**src/rtl/btb_pkg.sv**
```systemverilog
// Shared definitions for the branch target buffer: prediction encodings,
// FSM states and PC field extraction helpers.
package btb_pkg;

   localparam logic [1:0] SNT = 2'b00;
   localparam logic [1:0] WNT = 2'b01;
   localparam logic [1:0] WT  = 2'b10;
   localparam logic [1:0] ST  = 2'b11;

   localparam logic [1:0] MISS_CTR = WNT;

   localparam int MAX_PC_W = 64;

   typedef enum logic {IDLE, SWEEP} btb_state_e;

   // Word index: bits [idx_w+1:2]; caller narrows the result to idx_w bits.
   function automatic logic [MAX_PC_W-1:0] btb_index(input logic [MAX_PC_W-1:0] pc,
                                                    input int idx_w);
      logic [MAX_PC_W-1:0] mask;
      mask = (MAX_PC_W'(1) << idx_w) - MAX_PC_W'(1);
      return (pc >> 2) & mask;
   endfunction

   // Tag: everything above the index field; caller narrows to the tag width.
   function automatic logic [MAX_PC_W-1:0] btb_tag(input logic [MAX_PC_W-1:0] pc,
                                                  input int idx_w);
      return pc >> (idx_w + 2);
   endfunction

endpackage

```
**src/rtl/btb_entry_array.sv**
```systemverilog
// BTB storage: tag/target/counter arrays (not reset) with one async read and
// one write port, plus a valid vector with async reset and a per-index clear.
module btb_entry_array
   import btb_pkg::*;
#(
   parameter int ENTRIES = 16,
   parameter int IDX_W   = 4,
   parameter int TAG_W   = 26,
   parameter int PC_W    = 32
) (
   input  logic             clk,
   input  logic             rst_n,
   input  logic [IDX_W-1:0] rd_idx,
   output logic             rd_valid,
   output logic [TAG_W-1:0] rd_tag,
   output logic [PC_W-1:0]  rd_target,
   output logic [1:0]       rd_ctr,
   input  logic             wr_en,
   input  logic [IDX_W-1:0] wr_idx,
   input  logic [TAG_W-1:0] wr_tag,
   input  logic [PC_W-1:0]  wr_target,
   input  logic [1:0]       wr_ctr,
   input  logic             clr_en,
   input  logic [IDX_W-1:0] clr_idx
);

   logic [TAG_W-1:0] tag_mem    [ENTRIES];
   logic [PC_W-1:0]  target_mem [ENTRIES];
   logic [1:0]       ctr_mem    [ENTRIES];
   logic [ENTRIES-1:0] valid_q;

   always_ff @(posedge clk) begin
      if (wr_en) begin
         tag_mem[wr_idx]    <= wr_tag;
         target_mem[wr_idx] <= wr_target;
         ctr_mem[wr_idx]    <= wr_ctr;
      end
   end

   // Write and clear never target the same cycle: writes are only accepted
   // outside a sweep, clears only happen during one.
   always_ff @(posedge clk or negedge rst_n) begin
      if (!rst_n) begin
         valid_q <= '0;
      end else begin
         if (wr_en)
            valid_q[wr_idx] <= 1'b1;
         if (clr_en)
            valid_q[clr_idx] <= 1'b0;
      end
   end

   assign rd_valid  = valid_q[rd_idx];
   assign rd_tag    = tag_mem[rd_idx];
   assign rd_target = target_mem[rd_idx];
   assign rd_ctr    = ctr_mem[rd_idx];

endmodule

```
**src/rtl/branch_target_buffer.sv**
```systemverilog
// Direct-mapped branch target buffer for the IF stage: zero-latency lookup,
// update from the branch unit with same-cycle bypass, and invalidate sweep.
module branch_target_buffer
   import btb_pkg::*;
#(
   parameter int ENTRIES = 16,
   parameter int PC_W    = 32
) (
   input  logic            clk,
   input  logic            rst_n,
   input  logic [PC_W-1:0] i_PC,
   output logic            o_PcMatchValid,
   output logic [1:0]      o_CtrlOut,
   output logic            o_PredTaken,
   output logic [PC_W-1:0] o_PredTarget,
   input  logic            i_WriteEnable,
   input  logic [PC_W-1:0] i_UpdPC,
   input  logic [PC_W-1:0] i_UpdTarget,
   input  logic [1:0]      i_UpdCtrl,
   input  logic            i_Invalidate,
   output logic            o_Busy
);

   localparam int IDX_W = $clog2(ENTRIES);
   localparam int TAG_W = PC_W - IDX_W - 2;

   btb_state_e       state;
   logic [IDX_W-1:0] cnt;

   logic [MAX_PC_W-1:0] lk_pc_ext, upd_pc_ext;
   logic [IDX_W-1:0]    lk_idx, upd_idx;
   logic [TAG_W-1:0]    lk_tag, upd_tag;

   logic             arr_valid;
   logic [TAG_W-1:0] arr_tag;
   logic [PC_W-1:0]  arr_target;
   logic [1:0]       arr_ctr;

   logic             upd_accept, bypass, hit;
   logic             sel_valid;
   logic [TAG_W-1:0] sel_tag;
   logic [PC_W-1:0]  sel_target;
   logic [1:0]       sel_ctr;

   assign lk_pc_ext  = MAX_PC_W'(i_PC);
   assign upd_pc_ext = MAX_PC_W'(i_UpdPC);
   assign lk_idx     = IDX_W'(btb_index(lk_pc_ext, IDX_W));
   assign lk_tag     = TAG_W'(btb_tag(lk_pc_ext, IDX_W));
   assign upd_idx    = IDX_W'(btb_index(upd_pc_ext, IDX_W));
   assign upd_tag    = TAG_W'(btb_tag(upd_pc_ext, IDX_W));

   assign o_Busy     = (state == SWEEP);
   assign upd_accept = i_WriteEnable & (state == IDLE) & ~i_Invalidate;

   btb_entry_array #(
      .ENTRIES (ENTRIES),
      .IDX_W   (IDX_W),
      .TAG_W   (TAG_W),
      .PC_W    (PC_W)
   ) u_array (
      .clk       (clk),
      .rst_n     (rst_n),
      .rd_idx    (lk_idx),
      .rd_valid  (arr_valid),
      .rd_tag    (arr_tag),
      .rd_target (arr_target),
      .rd_ctr    (arr_ctr),
      .wr_en     (upd_accept),
      .wr_idx    (upd_idx),
      .wr_tag    (upd_tag),
      .wr_target (i_UpdTarget),
      .wr_ctr    (i_UpdCtrl),
      .clr_en    (o_Busy),
      .clr_idx   (cnt)
   );

   // An update landing on the looked-up index this cycle is forwarded so the
   // fetch sees the freshest prediction without waiting for the write.
   assign bypass     = upd_accept & (upd_idx == lk_idx);
   assign sel_valid  = bypass ? 1'b1        : arr_valid;
   assign sel_tag    = bypass ? upd_tag     : arr_tag;
   assign sel_target = bypass ? i_UpdTarget : arr_target;
   assign sel_ctr    = bypass ? i_UpdCtrl   : arr_ctr;

   assign hit            = sel_valid & (sel_tag == lk_tag) & ~o_Busy;
   assign o_PcMatchValid = hit;
   assign o_CtrlOut      = hit ? sel_ctr : MISS_CTR;
   assign o_PredTaken    = hit & sel_ctr[1];
   assign o_PredTarget   = hit ? sel_target : '0;

   always_ff @(posedge clk or negedge rst_n) begin
      if (!rst_n) begin
         state <= IDLE;
         cnt   <= '0;
      end else begin
         case (state)
            IDLE: begin
               if (i_Invalidate) begin
                  state <= SWEEP;
                  cnt   <= '0;
               end
            end
            SWEEP: begin
               if (cnt == IDX_W'(ENTRIES - 1)) begin
                  state <= IDLE;
                  cnt   <= '0;
               end else begin
                  cnt <= cnt + IDX_W'(1);
               end
            end
            default: begin
               state <= IDLE;
               cnt   <= '0;
            end
         endcase
      end
   end

endmodule

```
**config.mk**
```make
export PLATFORM = asap7
export DESIGN_NAME = branch_target_buffer
export DESIGN_NICKNAME = d
export VERILOG_FILES = /design/src/rtl/btb_pkg.sv /design/src/rtl/btb_entry_array.sv /design/src/rtl/branch_target_buffer.sv
export SDC_FILE = /design/constraint.sdc
export NUM_CORES = 1
export LEC_CHECK = 0
export BUFFER_PORTS_ARGS = -buffer_cell BUFx2_ASAP7_75t_R
export CAP_MARGIN = 40
export CORE_AREA = 1 1 51 26.3
export CORNER = BC
export DETAILED_ROUTE_END_ITERATION = 8
export DIE_AREA = 0 0 52 27.3
export PLACE_DENSITY = 0.75
export SLEW_MARGIN = 5
export SYNTH_ARGS = -nofsm -noshare
export SYNTH_HDL_FRONTEND = slang
export SYNTH_SLANG_ARGS = --single-unit
export TNS_END_PERCENT = 1
```
**constraint.sdc**
```tcl
# times in ps, capacitances in fF
create_clock -name clk -period 560 [get_ports clk]
set_clock_uncertainty 15 [all_clocks]
set_input_delay 140 -clock clk [delete_from_list [all_inputs] [get_ports clk]]
set_output_delay 140 -clock clk [all_outputs]
set_load 1 [all_outputs]
```
# Word-level counts from Yosys, hierarchy flattened
# Memories as Yosys holds them, arrays and structs flattened.
# Index checks and enable logic that the tools add are counted.
# totals
memories	3
inputBits	102
output_inout_bits	37
ff_bits	21
ramBits	960
romBits	0
wordCells	51
latchBits	0
# op_classes
eq_ne	4
reduce_logical	2
order_cmp	5
n_div	0
n_shift	0
multipliers	0
addsub	1
bitwise_logic	11
n_mux	22
# memory_table
memory	depth	word_bits	rd	rd_ports_with_merged_regs	wr	line_no	text
u_array.target_mem	16	32	1	0	1	btb_entry_array.sv:28	logic [PC_W-1:0] target_mem [ENTRIES];
u_array.tag_mem	16	26	1	0	1	btb_entry_array.sv:27	logic [TAG_W-1:0] tag_mem [ENTRIES];
u_array.ctr_mem	16	2	1	0	1	btb_entry_array.sv:29	logic [1:0] ctr_mem [ENTRIES];
# ops
operator	n
32-bit two-way mux	2
16-bit two-way mux	2
26-bit equality test	1
26-bit two-way mux	1
16-bit AND	1
16-bit inverter	1
16-bit OR	1
4-bit by 5-bit < comparator with 1-bit output (second input constant)	3
1-bit demux with 4-bit select	2
4-bit by 1-bit greater-or-equal comparator with 1-bit output (second input constant)	2
1-bit two-way mux	8
4-bit two-way mux	2
4-bit case mux with 2 select lines	1
1-bit AND	6
4-bit by 1-bit adder with 4-bit output (second input constant)	1
1-bit binary-select mux with 4-bit select	1
4-bit equality test	1
4-bit equality test (second input constant)	1
2-bit two-way mux	2
1-bit logical AND	2
2-bit inequality test (second input constant)	1
1-bit inverter	2
1-bit case mux with 2 select lines	1

# Depth between registers and ports, before layout
# Gate-level depths: netlist of run 1.
# logic_depth
word_depth	9
ltp_mapped	13
depth_no_buf	8

# By module
# Synthesis of run 1 repeated with hierarchy kept, for this count alone.
# unflattened
hier_cells	5395
hier_area_um2	681.192
# modules_own_cells
module	seq_area_each_um2	cells_per_inst	area_per_inst_um2	n_inst
btb_entry_array	286.001	5076	648.168	1
branch_target_buffer	1.895	319	33.024	1

# Worst setup path after synthesis of run 1
# No wires, ideal clock.
# synth_path
kind	input to output
startpoint	input port i_PC[2]
endpoint	output port o_PredTarget[22]
path_buffers	5
path_slack_ps	12.8
arrival_ps	392.2
cell_stages	12
t_required_ps	405.0
path_cell_list	BUFx6f BUFx12f BUFx3 BUFx2 OA211x2 OA33x2 AO21x1 OAI21x1 XNOR2x2 NOR2x1 BUFx2 AND5x2
# synth_between
elab_chain_len	7
elab_cells_between_ends	13
cone_classes	eq/ne: 2; mux: 6; bitwise: 3; memory: 2
# synth_rtl
item	line_no	text
from (decl)	branch_target_buffer.sv:11	input logic [PC_W-1:0] i_PC,
parallel branches: the longest is 6 deep, another holds memory 16 x 26 bit	n/a	
32-bit two-way mux (*)	branch_target_buffer.sv:89	assign o_PredTarget = hit ? sel_target : '0;
to (decl)	branch_target_buffer.sv:15	output logic [PC_W-1:0] o_PredTarget,
# Mark *: on every way between the ends. The select of a mux whose other input is x is not followed.

# Final worst setup path of run 1
# layout_path
startpoint	input port i_PC[3]
endpoint	output port o_PredTarget[0]
# The elaborated chain is that of the path after synthesis.

==> results.json, run 1 <==
{
  "ios": 139,
  "hold_viol_final": 0,
  "start_util_pct": 54.5,
  "cts-root-buf": "BUFx16f",
  "synth_area_um2": 683,
  "powerDensity_nw_per_um2": 9990,
  "hold_path_depth": 1,
  "slew_viol_final": 0,
  "hold_path.class": "reg -> reg",
  "slew_headroom_pct": 30.6,
  "port_buffers": 134,
  "synth-seq-cells": 981,
  "clk_latency_ps": 72,
  "cts_buffer_depth": 3,
  "cts_tree": "done",
  "diodes": 0,
  "tns_ps": -1508,
  "drive_gt1_share_pct": 23.3,
  "leakage_nw": 485,
  "crit_type": "in -> out",
  "drtAntennaViolNets": 0,
  "yosysWarnings": 1,
  "via_per_inst": 8.86,
  "yosys.cell_types.count": 43,
  "drt_wl_total_um": 17300,
  "clock_sinks": 981,
  "max-cap-violations": 0,
  "h-tree-depth": 2,
  "grt_util_all_layers_pct": 14.1,
  "die-height_um": 27.3,
  "core_um2": 1250,
  "end_kind": "primary output",
  "rsz0062_at_grt": "true",
  "drt-initial-drc-count": 1489,
  "route.detailed.drc": 0,
  "min_period_over_period_pct": 109,
  "path_clk_slew_ps": 18,
  "wl_per_cell_um": 3.05,
  "cp_max_fo": 93,
  "drt-pass1-iter-count": 4,
  "startpoint_type": "input pin",
  "fin_nets": 5521,
  "dieWidth_um": 52,
  "synth_flop_cell": "DFFHQNx1",
  "gp_congestion": 0.591,
  "violations": "setup timing",
  "numCtsBuffers": 43,
  "arrival_ps": 457,
  "seq_area_frac_synth_pct": 42.1,
  "tightest_slew_ps": 222,
  "status": "finished, violations left",
  "grt_max_degree": 102,
  "worst_hold_slack_ps": 26.2,
  "grt_pass1_wl_um": 25200,
  "postCtsHoldBufs": 0,
  "syn_inst": 5513,
  "min_period_ps": 612,
  "stdcell_area_um2": 718,
  "reg2reg_depth": 7,
  "die-area_um2": 1420,
  "dp_hpwl_um": 10600,
  "setup_viol": 36,
  "area.growth.synth_to_final_pct": 5.05,
  "peakVddDrop_uv": 4890,
  "dpl_cell_area_um2": 685,
  "async_flop_share_pct": 2.14,
  "dr_total_vias": 50400,
  "synth_area_per_cell_um2": 0.124,
  "gr-total-overflow": 0,
  "fin_ws_ps": -51.5,
  "grt_pass1_vias": 42300,
  "placementRows": 93,
  "critPathRequiredTime_ps": 405,
  "maxClockFrequency_mhz": 1640
}
[stage by stage]
step	total power [mW]	setup slack [ps]	util, %	std cells
floorplan	4.91	12.8	-	5533
global placement	5.07	-59.5	54.6	5588
detailed placement	5.08	-61.2	54.6	5590
finish	7.17	-51.5	57.2	5682
CTS	7.15	-36.7	57.1	5678
global route	7.30	-50.3	57.2	5682
[flip-flops by register name, summed over array words and instances (netlist names)]
| register | cells |
|---|---|
| u_array.target_mem | 512 |
| u_array.ctr_mem | 32 |
| cnt | 4 |
| u_array.valid_q | 16 |
| u_array.tag_mem | 416 |
| o_Busy | 1 |
[worst paths after layout]
kind / from / endpoint / slack, ps
max: i_PC[3] / o_PredTarget[0] / -52
min: u_array.valid_q[14]$_DFF_PN0_ / u_array.valid_q[14]$_DFF_PN0_ / 26
max reg2reg: o_Busy$_DFF_PN0_ / u_array.tag_mem[3][4]$_DFFE_PP_ / 158
min reg2reg: u_array.valid_q[14]$_DFF_PN0_ / u_array.valid_q[14]$_DFF_PN0_ / 26
max in group asynchronous: rst_n / u_array.valid_q[3]$_DFF_PN0_ / 448
min in group asynchronous: rst_n / u_array.valid_q[13]$_DFF_PN0_ / 58
[routing by layer]
metal  wire (um)  global-route usage, %  vias to the layer above
M3          7410                   25.6                     4513
M4          2970                   4.56                      312
M5           281                   1.32                        4
M2          6670                   37.8                    27100
M1             -                      -                    18400
M6             3                      0                        0
M7             0                      0                        -
[logic make-up after synthesis]
| group | synth area share (%) |
|---|---|
| other | 0.00640 |
| and+or+nand+nor | 23.3 |
| buffers and inverters | 9.48 |
| xor gates and xnor gates | 0.216 |
| AOI/OAI and AO/OA | 24.9 |
| DFF | 42.1 |
[synth_stat cells (2+ instances only)]
master,count,area (um^2)
XOR2x2,3,0.481
OR4x1,12,1.22
AO22x1,2,0.262
AOI211x1,13,2.27
OA21x2,43,4.39
AO21x1,1037,90.7
BUFx4f,9,1.05
XNOR2x1,2,0.350
OAI22x1,2,0.292
OR2x2,4,0.350
NOR3x1,13,2.08
OA211x2,488,56.9
NAND2x2,2,0.292
AND4x1,14,1.43
NAND2x1,467,40.9
BUFx12f,3,0.787
INVx1,502,22.0
OR5x1,2,0.233
OR3x1,126,11.0
AND5x2,10,2.92
AND4x2,2,0.233
XNOR2x2,4,0.642
DFFHQNx1,960,280
AOI21x1,6,0.700
AOI22x1,14,2.04
OAI21x1,29,3.38
BUFx3,33,2.89
AND2x2,156,13.6
BUFx2,505,36.8
BUFx6f,8,1.17
AO32x1,6,0.700
AND3x1,408,35.7
AO221x1,3,0.437
NOR2x1,517,45.2
OA33x2,54,7.87
AND5x1,27,3.15
DFFASRHQNx1,21,7.96
[critical path, stage by stage]
cell and delay [ps]:
BUFx12f 12, BUFx3 16, BUFx3 21, BUFx10 29, OA211x2 60, OR3x1 23
OA211x2 30, OA21x2 18, AO21x1 21, AND5x1 22, BUFx2 14
[power by group]
part / switching (mW) / internal (mW) / leakage [nW]
Clock: 0.933 / 1.21 / 23.7
Combinational: 0.649 / 0.788 / 320
Sequential: 0.262 / 3.33 / 142
Total: 1.84 / 5.32 / 485
[repair_timing]
action / 4_1_cts / 5_1_grt
gates resized for setup: 142 / 12
gates cloned: 8 / 1
pin swaps: 16 / 16
setup endpoints to repair: 36 / 36
setup buffers: 5 / 3
[cell usage in the layout, fill, tap and decap left out, types with 14 or more instances in the layout]
master,count
DFFHQNx1,960
AND5x2,17
AOI22x1,14
BUFx3,178
AND4x1,14
AO21x1,1036
BUFx4f,14
OA33x2,54
BUFx24,42
NOR2x1,514
AND2x2,147
OA211x2,488
AND3x1,405
BUFx6f,77
DFFASRHQNx1,21
OAI21x1,29
OR3x1,125
BUFx12f,26
TIEHIx1,21
NAND2x1,465
INVx1,496
OA21x2,43
AND5x1,20
BUFx2,105
[final cells by class]
type	instances	area, um^2
inverter	504	22.2
fill	6176	537
tie	21	0.919
tap	233	6.79
timing repair buffer	399	43.7
clock buffer	64	22.5
multi-input combinational	3469	333
sequential	981	288
clock inverter	11	1.02
Note: power is estimated with default switching activity, not from simulation.
==> inputs of run 2 (changes only) <==
- ABC_AREA: unset -> 1
- CORE_AREA: 1 1 51 26.3 -> 1 1 53.3 27.4
- DIE_AREA: 0 0 52 27.3 -> 0 0 54.3 28.4
- PLACE_DENSITY: 0.75 -> 0.76
==> results.json, run 2 <==
{
  "reg2reg_from": "o_Busy$_DFF_PN0_",
  "slew_headroom_pct": 16.6,
  "critPathRequiredTime_ps": 405,
  "arrival_ps": 478,
  "largest_register_ffs": 512,
  "rsz0062_at_grt": "true",
  "cts_tree": "done",
  "max-cap-violations": 0,
  "yosys.cell_types.count": 39,
  "dr_total_vias": 54300,
  "slew_viol_final": 0,
  "yosysWarnings": 1,
  "port_buffers": 134,
  "drt-pass1-iter-count": 4,
  "reg2reg_depth": 10,
  "grt_util_all_layers_pct": 14.1,
  "h-tree-depth": 2,
  "setup_viol": 36,
  "worst_hold_slack_ps": 23.2,
  "crit_start": "i_PC[2]",
  "tns_ps": -1479,
  "placementRows": 97,
  "fin_nets": 6351,
  "ios": 139,
  "synth_area_um2": 749,
  "gp_congestion": 0.586,
  "drt-initial-drc-count": 1194,
  "synth-seq-cells": 981,
  "ys_top_cells_by_area": "DFFHQNx1 37%, AO21x1 12%, NOR2x1 8.6%, OA21x2 7.8%, NAND2x1 7.4%",
  "min_period_over_period_pct": 113,
  "reg_top3": "u_array.target_mem x512, u_array.tag_mem x416, u_array.ctr_mem x32",
  "start_util_pct": 54.7,
  "min_period_ps": 633,
  "post-synth-top-count-cell": "AO21x1",
  "grt_max_degree": 86,
  "yosys.area.top_type": "DFFHQNx1",
  "powerDensity_nw_per_um2": 10100,
  "cp_slowest_cell": "OA21x2",
  "ys_top_cells_by_count": "1031 x AO21x1, 960 x DFFHQNx1, 739 x NOR2x1, 673 x INVx1, 633 x NAND2x1",
  "drt_wl_total_um": 18600,
  "status": "finished, violations left",
  "via_per_inst": 8.26,
  "fin_ws_ps": -72.8,
  "power_mw": 8.08,
  "cpMostUsedCell": "OA21x2",
  "startpoint_type": "input pin",
  "wl_per_cell_um": 2.83,
  "tightest_slew_ps": 267,
  "dp_hpwl_um": 12200,
  "postCtsHoldBufs": 0,
  "cts_buffer_depth": 3,
  "seq_area_frac_synth_pct": 38.4,
  "clk_latency_ps": 74,
  "final_cell_mix": "1031 x AO21x1, 960 x DFFHQNx1, 724 x NOR2x1",
  "drive_gt1_share_pct": 21.0,
  "crit_family": "compound AO/OA/AOI/OAI gates",
  "leakage_nw": 524,
  "die-height_um": 28.4,
  "drtAntennaViolNets": 0,
  "cp_num_buf_inv": 4,
  "die-area_um2": 1540,
  "r2r_slack_ps": 168,
  "r2r_end": "u_array.tag_mem[2][17]$_DFFE_PP_",
  "core_um2": 1370,
  "hold_viol_final": 0,
  "syn_inst": 6194,
  "cp_slowest_stage_delay_ps": 49,
  "dieWidth_um": 54.3,
  "gr-total-overflow": 0,
  "synth_area_per_cell_um2": 0.121,
  "regMostFlops": "u_array.target_mem",
  "path_clk_slew_ps": 15,
  "numCtsBuffers": 44,
  "maxClockFrequency_mhz": 1580,
  "crit_path_end": "o_PredTarget[21]",
  "cp.depth": 11,
  "end_kind": "primary output",
  "grt_pass1_vias": 47100,
  "clock_sinks": 981,
  "min-delay-start": "u_array.valid_q[12]$_DFF_PN0_",
  "grt_pass1_wl_um": 27500,
  "synth_flop_cell": "DFFHQNx1",
  "cts-root-buf": "BUFx16f",
  "synth_top_cell_area_share_pct": 37.4,
  "hold_path.class": "reg -> reg",
  "violations": "setup timing",
  "crit_type": "in -> out",
  "diodes": 0,
  "async_flop_share_pct": 2.14,
  "area.growth.synth_to_final_pct": 6.51,
  "peakVddDrop_uv": 4320,
  "path_cells": "BUFx4, BUFx3, BUFx6f, OA21x2, OA21x2, OR3x1, AO32x1, NAND2x1, OA21x2, NOR3x2, BUFx3",
  "route.detailed.drc": 0,
  "cp_max_fo": 72,
  "mostFrequentLayoutCell": "AO21x1"
}
[run 2: worst reg2reg max path: cells and delay by family, from the launching register on]
family                 cells  stage delay [ps]
DFF                        1               56
and+or+nand+nor            4              130
buffers and inverters      5              157
AOI/OAI and AO/OA          1               24
[run 2: cells by family (layout without fill, tap and decap cells)]
family	count (synthesis)	count (layout)	share of synthesized area, %
AO/OA/AOI/OAI	2194	2194	29.4
AND/OR/NAND/NOR	1765	1765	21.7
buffers and inverters	1221	1292	9.71
other	1	21	0.00584
XOR/XNOR	32	32	0.687
flip-flops	981	981	38.4
[run 2: how the worst min path moves through the flow]
stage | end | slack [ps] | depth (start not counted)
after floorplan | u_array.valid_q[12]$_DFF_PN0_ | 21 | 1
after global placement | u_array.valid_q[14]$_DFF_PN0_ | 22 | 1
after detailed placement | u_array.valid_q[12]$_DFF_PN0_ | 23 | 1
after CTS | u_array.valid_q[12]$_DFF_PN0_ | 23 | 1
after global routing | u_array.valid_q[12]$_DFF_PN0_ | 25 | 1
final | u_array.valid_q[12]$_DFF_PN0_ | 23 | 1
[run 2: layout make-up]
type / count / area (um^2)
Fill cell: 6787 / 571
Inverter: 676 / 30.0
Clock buffer: 67 / 23.2
Clock inverter: 15 / 1.97
Sequential cell: 981 / 288
Timing Repair Buffer: 534 / 55.1
Tap cell: 293 / 8.54
Tie cell: 21 / 0.919
Multi-Input combinational cell: 3991 / 390
[run 2: through the flow]
step | utilization (%) | instance area, um^2 | worst slack, ps | std cells
after floorplan | - | 750 | 22.2 | 6214
after global placement | 55.9 | 766 | -44.0 | 6472
after detailed placement | 56.0 | 766 | -45.5 | 6473
after CTS | 57.9 | 793 | -31.9 | 6560
after global routing | 58.3 | 798 | -49.2 | 6578
final | 58.3 | 798 | -72.8 | 6578
[run 2: report_power, final]
group / switching (mW) / internal (mW) / total [mW]
clock network: 0.974 / 1.25 / 2.23
registers: 0.310 / 3.61 / 3.92
logic: 0.959 / 0.979 / 1.94
total: 2.24 / 5.84 / 8.08
[run 2: metal layers]
| layer | routed length (um) | GRT usage (%) | up-vias |
|---|---|---|---|
| M7 | 0 | 0 | - |
| M6 | 0 | 0 | 0 |
| M5 | 415 | 1.90 | 2 |
| M4 | 2980 | 4.39 | 280 |
| M3 | 8000 | 25.6 | 4166 |
| M2 | 7240 | 37.4 | 29700 |
| M1 | - | - | 20200 |
[run 2: what timing repair did]
| action | CTS | global route |
|---|---|---|
| setup endpoints to repair | 36 | 36 |
| setup buffers | 4 | 15 |
| pin swaps | 16 | 41 |
| gates resized for setup | 43 | 42 |
| gates cloned | 1 | 2 |
==> inputs of run 3 (changes only) <==
- CELL_PAD_IN_SITES_DETAIL_PLACEMENT: unset -> 1
- CELL_PAD_IN_SITES_GLOBAL_PLACEMENT: unset -> 1
- CORE_AREA: 1 1 53.3 27.4 -> 1 1 55.9 28.7
- DIE_AREA: 0 0 54.3 28.4 -> 0 0 56.9 29.7
- PLACE_DENSITY: 0.76 -> 0.84
==> results.json, run 3 (same netlist as run 2, synthesis figures left out) <==
{
  "status": "finished, violations left",
  "violations": "setup timing",
  "numCtsBuffers": 45,
  "rsz0062_at_grt": "true",
  "regMostFlops": "u_array.target_mem",
  "min_period_over_period_pct": 107,
  "placementRows": 102,
  "drtAntennaViolNets": 0,
  "setup_viol": 36,
  "drt_wl_total_um": 20700,
  "drt-initial-drc-count": 1109,
  "final_cell_mix": "1031 x AO21x1, 960 x DFFHQNx1, 735 x NOR2x1",
  "gr-total-overflow": 0,
  "startpoint_type": "input pin",
  "hold_viol_final": 0,
  "grt_pass1_vias": 50300,
  "dieWidth_um": 56.9,
  "maxClockFrequency_mhz": 1670,
  "tightest_slew_ps": 199,
  "area.growth.synth_to_final_pct": 7.01,
  "holdPathEnd": "u_array.valid_q[12]$_DFF_PN0_",
  "cp_slowest_cell": "BUFx6f",
  "wl_m4_um": 2840,
  "hold_path.class": "reg -> reg",
  "grt_pass1_wl_um": 30300,
  "grt_max_degree": 82,
  "largest_register_ffs": 512,
  "m3_length_um": 9220,
  "route.detailed.drc": 0,
  "r2r_slack_ps": 164,
  "fin_ws_ps": -40.4,
  "end_kind": "primary output",
  "powerDensity_nw_per_um2": 10100,
  "clk_latency_ps": 75,
  "path_clk_slew_ps": 16,
  "dr_total_vias": 55400,
  "cp_max_fo": 15,
  "crit_start": "i_PC[2]",
  "die-height_um": 29.7,
  "wl_per_cell_um": 3.12,
  "cp_num_buf_inv": 8,
  "place_ws_ps": -52.5,
  "drive_gt1_share_pct": 21.3,
  "reg_top3": "u_array.target_mem x512, u_array.tag_mem x416, u_array.ctr_mem x32",
  "hold_path_depth": 1,
  "crit_family": "buffers and inverters",
  "crit_type": "in -> out",
  "port_buffers": 134,
  "gp_congestion": 0.597,
  "clock_sinks": 981,
  "diodes": 0,
  "h-tree-depth": 2,
  "core_um2": 1510,
  "die-area_um2": 1690,
  "ios": 139,
  "max-cap-violations": 0,
  "cts_buffer_depth": 3,
  "grt_util_all_layers_pct": 14.3,
  "cp_slowest_stage_delay_ps": 21,
  "peakVddDrop_uv": 4220,
  "start_util_pct": 49.6,
  "reg2reg_depth": 9,
  "leakage_nw": 529,
  "m2Wirelength_um": 8180,
  "cts_tree": "done",
  "mostFrequentLayoutCell": "AO21x1",
  "r2r_end": "u_array.tag_mem[8][3]$_DFFE_PP_",
  "arrival_ps": 445,
  "path_cells": "BUFx12f, INVx13, BUFx6f, BUFx12f, NOR2x1, OAI21x1, NAND3x1, BUFx6f, NAND2x1, AOI21x1, OAI21x1, NAND2x1, NOR2x1, NAND2x1, NOR2x1, NAND2x2, BUFx6f, BUFx12f, NOR3x2, BUFx3",
  "fin_nets": 6387,
  "slew_viol_final": 0,
  "dp_hpwl_um": 13800,
  "via_per_inst": 8.37,
  "reg2reg_from": "o_Busy$_DFF_PN0_",
  "min_period_ps": 600,
  "cts-root-buf": "BUFx16f",
  "drt-pass1-iter-count": 4,
  "power_mw": 8.11,
  "min-delay-start": "u_array.valid_q[12]$_DFF_PN0_",
  "slew_headroom_pct": 37.7,
  "critPathRequiredTime_ps": 405
}
[run 3: changes by cell type in the layout (fill, tap and decap cells not counted), sizes merged]
cell	change
BUF	+33
CKINVDC	-3
INV	+5
[run 3: worst max-delay path by stage]
stage                                  end  slack, ps  depth (start not counted)
final                     o_PredTarget[25]        -40                         20
after global routing      o_PredTarget[25]        -46                         20
after CTS                 o_PredTarget[25]        -26                         17
after detailed placement  o_PredTarget[26]        -53                         19
after global placement    o_PredTarget[30]        -50                         19
after floorplan               o_CtrlOut[1]         22                         13
[run 3: area by class of cell]
| cell class | count | area (um^2) |
|---|---|---|
| flip-flops and latches | 981 | 288 |
| clock buffers | 66 | 23.0 |
| repair inverters | 1 | 0.146 |
| multi-input cells | 3991 | 390 |
| clock inverters | 16 | 1.66 |
| tie cells | 21 | 0.919 |
| inverters | 676 | 29.9 |
| well taps | 308 | 8.98 |
| repair buffers | 568 | 59.3 |
| fillers | 10300 | 710 |
[run 3: where the power goes]
group,internal [mW],switching [mW]
Clock,1.24,0.983
Sequential,3.61,0.313
Combinational,0.983,0.982
[run 3: layer usage]
metal / vias to the layer above / global-route usage (%) / share of wire [%]
M1: 20200 / - / -
M2: 31200 / 37.6 / 40
M3: 3755 / 26.8 / 45
M4: 279 / 3.87 / 14
M5: 2 / 2.00 / 2.1
M6: 0 / 0 / 0
M7: - / 0 / 0
[run 3: per-stage QoR]
| stage | std cells | cell area (um^2) | setup TNS (ps) | hold slack (ps) | util, % |
|---|---|---|---|---|---|
| global placement | 6513 | 768 | -1610 | 22.6 | 50.9 |
| finish | 6628 | 801 | -1311 | 22.8 | 53.0 |
| global route | 6628 | 801 | -1520 | 24.5 | 53.0 |
| CTS | 6619 | 800 | -835 | 23.1 | 52.9 |
| detailed placement | 6514 | 769 | -1687 | 22.9 | 50.9 |
| floorplan | 6214 | 750 | 0 | 21.1 | - |
[run 3: timing repair]
item / 4_1_cts / 5_1_grt
pin swaps: 31 / 22
cloned: 4 / 0
resized for setup: 83 / 11
hold buffers: 0 / 0
setup endpoints to repair: 36 / 36
setup buffers: 19 / 8
